[config.mk]
export PLATFORM = ihp-sg13g2
export DESIGN_NAME = router_fifo
export DESIGN_NICKNAME = d
export VERILOG_FILES = /design/src/rtl/router_fifo.sv
export SDC_FILE = /design/constraint.sdc
export NUM_CORES = 1
export LEC_CHECK = 0
export BUFFER_PORTS_ARGS = -buffer_cell sg13g2_buf_2
export CAP_MARGIN = 20
export CORE_MARGIN = 20
export CORE_UTILIZATION = 61
export CTS_CLUSTER_DIAMETER = 60
export DETAILED_ROUTE_END_ITERATION = 7
export GPL_TIMING_DRIVEN = 0
export PLACE_DENSITY = 0.82
export SLEW_MARGIN = 40
export SYNTH_ARGS = -nofsm -noshare
export SYNTH_HDL_FRONTEND = slang
export SYNTH_SLANG_ARGS = --single-unit
[constraint.sdc]
create_clock -name clock -period 1.9 [get_ports clock]
set_input_delay 0.38 -clock clock [delete_from_list [all_inputs] [get_ports clock]]
set_output_delay 0.38 -clock clock [all_outputs]
set_load 0.02 [all_outputs]
[src/rtl/router_fifo.sv]
// Per-destination packet buffer between router_reg and a router output port.
// Stores header-tagged bytes and clears data_out once a packet's parity byte is read.
module router_fifo #(
  parameter int unsigned DEPTH = 16,
  parameter int unsigned WIDTH = 8,
  parameter int unsigned AW    = 4
) (
  input  logic             clock,
  input  logic             resetn,
  input  logic             soft_reset,
  input  logic             write_enb,
  input  logic             read_enb,
  input  logic             lfd_state,
  input  logic [WIDTH-1:0] data_in,
  output logic [WIDTH-1:0] data_out,
  output logic             full,
  output logic             empty
);

  localparam int unsigned PCW = WIDTH - 2;

  logic [WIDTH:0]   r_mem [DEPTH];
  logic [AW:0]      r_wr_ptr;
  logic [AW:0]      r_rd_ptr;
  logic [PCW-1:0]   r_pkt_cnt;
  logic             r_lfd_d;
  logic [WIDTH-1:0] r_data_out;

  logic             w_wr_ok;
  logic             w_rd_ok;
  logic [WIDTH:0]   w_rd_word;

  assign empty     = (r_wr_ptr == r_rd_ptr);
  assign full      = (r_wr_ptr[AW] != r_rd_ptr[AW]) &&
                     (r_wr_ptr[AW-1:0] == r_rd_ptr[AW-1:0]);
  assign w_wr_ok   = write_enb && !full  && !soft_reset;
  assign w_rd_ok   = read_enb  && !empty && !soft_reset;
  assign w_rd_word = r_mem[r_rd_ptr[AW-1:0]];
  assign data_out  = r_data_out;

  // router_reg's dout trails lfd_state by one cycle, so the tag is delayed to match.
  always_ff @(posedge clock or negedge resetn) begin
    if (!resetn) r_lfd_d <= 1'b0;
    else         r_lfd_d <= lfd_state;
  end

  always_ff @(posedge clock) begin
    if (w_wr_ok) r_mem[r_wr_ptr[AW-1:0]] <= {r_lfd_d, data_in};
  end

  always_ff @(posedge clock or negedge resetn) begin
    if (!resetn) begin
      r_wr_ptr <= '0;
      r_rd_ptr <= '0;
    end else if (soft_reset) begin
      r_wr_ptr <= '0;
      r_rd_ptr <= '0;
    end else begin
      if (w_wr_ok) r_wr_ptr <= r_wr_ptr + (AW+1)'(1);
      if (w_rd_ok) r_rd_ptr <= r_rd_ptr + (AW+1)'(1);
    end
  end

  // Header loads payload length + 1 so the count reaches zero on the parity read.
  always_ff @(posedge clock or negedge resetn) begin
    if (!resetn) begin
      r_pkt_cnt  <= '0;
      r_data_out <= '0;
    end else if (soft_reset) begin
      r_pkt_cnt  <= '0;
      r_data_out <= '0;
    end else if (w_rd_ok) begin
      r_data_out <= w_rd_word[WIDTH-1:0];
      if (w_rd_word[WIDTH])
        r_pkt_cnt <= w_rd_word[WIDTH-1:2] + PCW'(1);
      else if (r_pkt_cnt != '0)
        r_pkt_cnt <= r_pkt_cnt - PCW'(1);
    end else if (r_pkt_cnt == '0) begin
      r_data_out <= '0;
    end
  end

endmodule
# After elaboration in Yosys (flattened, before gate mapping)
# Memories as Yosys holds them, arrays and structs flattened.
# Index checks and enable logic that the tools add are counted.
[totals]
regBits = 25
ram_bits = 144
inputBits = 14
wordCells = 41
mem_count = 1
[classes]
addsub = 4
eq_ne = 3
mux = 13
n_reduce_logical = 15
[memory_table]
columns = ["memory", "depth", "word_bits", "read_ports", "rd_clocked_by_memory_dff", "wr", "line", "source"]
rows = [
  ["r_mem", 16, 9, 1, 0, 1, "22", "logic [WIDTH:0] r_mem [DEPTH];"],
]
[op_table]
columns = ["cell", "count"]
rows = [
  ["$mux 6", 4],
  ["$mux 8", 3],
  ["$mux 5", 4],
  ["$add 5x1->5 const B", 2],
  ["$add 6x1->6 const B", 1],
  ["$logic_not 6->1", 1],
  ["$reduce_bool 3->1", 2],
  ["$reduce_bool 6->1", 1],
  ["$sub 6x1->6 const B", 1],
  ["$eq 5x5->1", 1],
  ["$logic_and 1x1->1", 5],
  ["$eq 4x4->1", 1],
  ["$reduce_bool 2->1", 2],
  ["$logic_not 1->1", 3],
  ["$mux 1", 2],
  ["$reduce_and 2->1", 1],
  ["$ne 1x1->1", 1],
]

# Logic depth before layout (Yosys ltp)
[logic_depth]
word_depth = 7
mapped_depth = 10
depth_no_buf = 7

# Worst setup path after synthesis
# Ideal clock, no wire load.
[synth_path]
kind = "reg2reg"
startpoint = "register r_rd_ptr[0]"
endpoint = "register r_pkt_cnt[5]"
arrival_ps = 1303
t_required_ps = 1777
setup_slack_ps = 474
path_stages_with_launch = 9
n_path_buf = 2
period_less_slack_ps = 1426
cell_sequence = "dfrbpq_1 buf_8 buf_4 mux4_1 nor4_1 nor2_1 nor4_1 xor2_1 o21ai_1"
[synth_between]
elab_chain_cells = 6
[synth_lines]
columns = ["item", "line", "source"]
rows = [
  ["start, declared", "24", "logic [AW:0] r_rd_ptr;"],
  ["start signal, assigned", "60", "if (w_rd_ok) r_rd_ptr <= r_rd_ptr + (AW+1)'(1);"],
  ["branches (longest 6 deep; another with $mem_v2 16x9)", "--", ""],
  ["end signal, assigned", "75", "r_pkt_cnt <= w_rd_word[WIDTH-1:2] + PCW'(1);"],
  ["end signal, assigned", "77", "r_pkt_cnt <= r_pkt_cnt - PCW'(1);"],
  ["end, declared", "25", "logic [PCW-1:0] r_pkt_cnt;"],
]
# Several ways; the timed one is not identified. The select of a mux whose other input is x is not followed.
# A chain may end at the register's enable or synchronous reset.

# Worst setup path after layout
[layout_path]
startpoint = "register r_rd_ptr[0]"
endpoint = "register r_pkt_cnt[4]"
# The elaborated chain is that of the path after synthesis.

==> metrics <==
Most Used Layer, Global Route=Metal2; Synth Cell Area=14900 um^2; Final Hold Vio Count=0; syn_area_per_cell=24.7 um^2; drc violations=0; setup TNS after final layout=0 ns; core footprint=23600 um^2; Final Slew Violations=0; Die Area=38600 um^2; Site Rows=40; global-route wire length before repair=44.6 mm; Leak=483 nW; Area contributors post-synth=dfrbpq_1 (55%), mux2_1 (18%), mux4_1 (9.2%); I/O Buffers=15; Hold Path Depth=1; failing checks=max-fanout violations; CP Class=reg -> reg; final worst path period need=1.81 ns; top cell type's share of synthesized area=0.554; vias in the first global route=5789; worst r2r path cells=10; Total Wirelength=30.1 mm; WL Metal3=12.6 mm; Die Wd=197 um; clock root buffer=buf_8; Die Y=197 um; Worst Path Arrival=2.06 ns; Metal2 wire length=15.7 mm; fraction of layout instances using a drive strength above 1=0.155; GRT overflow=0; CTS Buf Count=49; Metal4 Track Usage GR=0.00778; CTS tree=done; pwr dens=574 nW/um^2; hold crit path type=in -> reg; max_cap viols=0; clock latency on the worst-skew pair=0.37 ns; WHS=0.103 ns; Max rail drop VDD=12.5 mV; fin crit share=0.953; hpwl dp=21.4 mm; Metal3 Use GR=0.155; Post-DRT Antenna Nets=0; synth warn=1; instance area after placement=16500 um^2; nets@finish=887; CP Launch Type=flop; hold_buf cts=0; clk slew on worst S/H paths=0.03 ns; Relative slew margins=0.857; Post-synth top cells=dfrbpq_1 (169), mux2_1 (149), mux4_1 (36), nor2_1 (31), buf_1 (26); initial core utilization=0.634; f_max=552 MHz; slew of the pin with the lowest slew margin=0.358 ns; Taps Inserted=0; Design Area, Final=18300 um^2; top-count cell post-synth=dfrbpq_1; pin count of the biggest net entering global routing=17; CTS max path bufs=3; Iter 0 DRT Violations=450; Vias/cell=6.45; status=finished with violations; CP most frequent cell=buf_4; GRT Overall Usage=0.105; Metal4 Wirelength=1.82 mm; slowest stage delay, CP=0.25 ns; critical path depth in cells=10; Avg WL per Cell=34.2 um; fill count=854; total power=0.0105 W; # clock sinks=169; CP max stage cell=mux4_1; crit end category=flop; Yosys top cell by area=dfrbpq_1; final setup vio count=0; Metal2 Usage GRT=0.270; via count=5676; diodes inserted=0; worst-path cell chain=buf_8, buf_4, buf_4, buf_4, mux4_1, nor4_1, nor2_2, nor3_1, xor2_1, o21ai_1; CTS H-Tree Depth=5; max-fanout violation count=1; ys flop type=dfrbpq_1; number of synthesized register bits=169; Cells after Synth=605; maximum fanout along the worst path=8; clk_skew=0.00450 ns; final RePlAce weighted congestion=0.471; post-synthesis sequential area ratio=0.554; DR pass1 iterations=4; Worst path top cell family by delay=buffers and inverters; io pins=24; initial antenna violation count=0; Synth cell types=35; Area growth syn-to-layout=22.3%; Worst Path Required=2.15 ns; WP buf/inv=4
-- final cells by class --
cell class / instances / area, um^2 / area share
buffer: 61 / 804 / 0.0440
clock buffer: 49 / 1500 / 0.0823
clock inverter: 9 / 49.0 / 0.00268
inverter: 7 / 38.1 / 0.00208
multi-input combinational: 367 / 5840 / 0.319
sequential: 169 / 8280 / 0.453
tie: 144 / 1050 / 0.0572
timing repair buffer: 74 / 724 / 0.0396
-- state kept, by name, indices dropped and copies added (netlist names) --
register and count:
r_mem 144, data_out 8, r_pkt_cnt 6, r_rd_ptr 5, r_wr_ptr 5, r_lfd_d 1
-- worst reg2reg max path: cells and delay by family, from the launching register on --
family / cells / stage delay (ns)
flip-flops: 1 / 0.20
buffers and inverters: 4 / 0.57
AO/OA/AOI/OAI: 1 / 0.06
XOR/XNOR: 1 / 0.15
AND/OR/NAND/NOR: 3 / 0.46
multiplexers: 1 / 0.26
-- report_power, final --
group          switching [W]  internal (W)
logic               0.000678      0.000739
registers           0.000129       0.00526
clock network        0.00118       0.00251
-- layout by cell type, fill, tap and decap left out, drive strengths merged --
cell type / count
xnor2: 12
and2: 7
xor2: 8
nand2b: 8
nor2: 31
nand4: 2
buf: 184
or3: 1
mux2: 149
a22oi: 12
nand2: 23
mux4: 36
nor2b: 12
nand3: 18
and4: 1
nor4: 4
dfrbpq: 169
a21oi: 16
or4: 1
tiehi: 144
nor3: 9
o21ai: 13
inv: 16
nand3b: 1
or2: 3
-- routing by layer --
layer / vias to the layer above / share of wire
Metal5: - / 0.00070
Metal3: 230 / 0.42
Metal4: 4 / 0.061
Metal1: 2736 / -
Metal2: 2706 / 0.52
-- stage by stage --
stage | cells | setup WS, ns | utilization
floorplan | 748 | 0.474 | -
global placement | 763 | 0.219 | 0.683
detailed placement | 813 | -0.838 | 0.699
CTS | 873 | 0.000889 | 0.770
global route | 880 | -0.00867 | 0.775
finish | 880 | 0.0885 | 0.775
-- kinds of logic after synthesis --
| kind of cell | synth area share |
|---|---|
| AOI/OAI and AO/OA | 0.0267 |
| xor gates and xnor gates | 0.0194 |
| buffers and inverters | 0.0559 |
| DFF | 0.554 |
| muxes | 0.273 |
| other | 0.000486 |
| and+or+nand+nor | 0.0708 |
-- timing repair --
item | 4_1_cts | 5_1_grt
endpoints found under the hold margin | 0 | 0
endpoints found under the setup margin | 146 | 118
cloned | 0 | 0
setup buffers | 2 | 7
pin swaps | 2 | 6
gates resized for setup | 34 | 15
-- final timing paths --
kind                                          from                        to  slack [ns]
min                                      lfd_state         r_lfd_d$_DFF_PN0_        0.10
max reg2reg                r_rd_ptr[0]$_DFFE_PN0P_  r_pkt_cnt[4]$_DFFE_PN0P_        0.09
min reg2reg                data_out[6]$_DFFE_PN0P_   data_out[6]$_DFFE_PN0P_        0.30
max                        r_rd_ptr[0]$_DFFE_PN0P_  r_pkt_cnt[4]$_DFFE_PN0P_        0.09
max in group asynchronous                   resetn   data_out[1]$_DFFE_PN0P_        1.00
min in group asynchronous                   resetn   r_wr_ptr[4]$_DFFE_PN0P_        0.33
No activity file was read; power rests on OpenSTA's default activity.
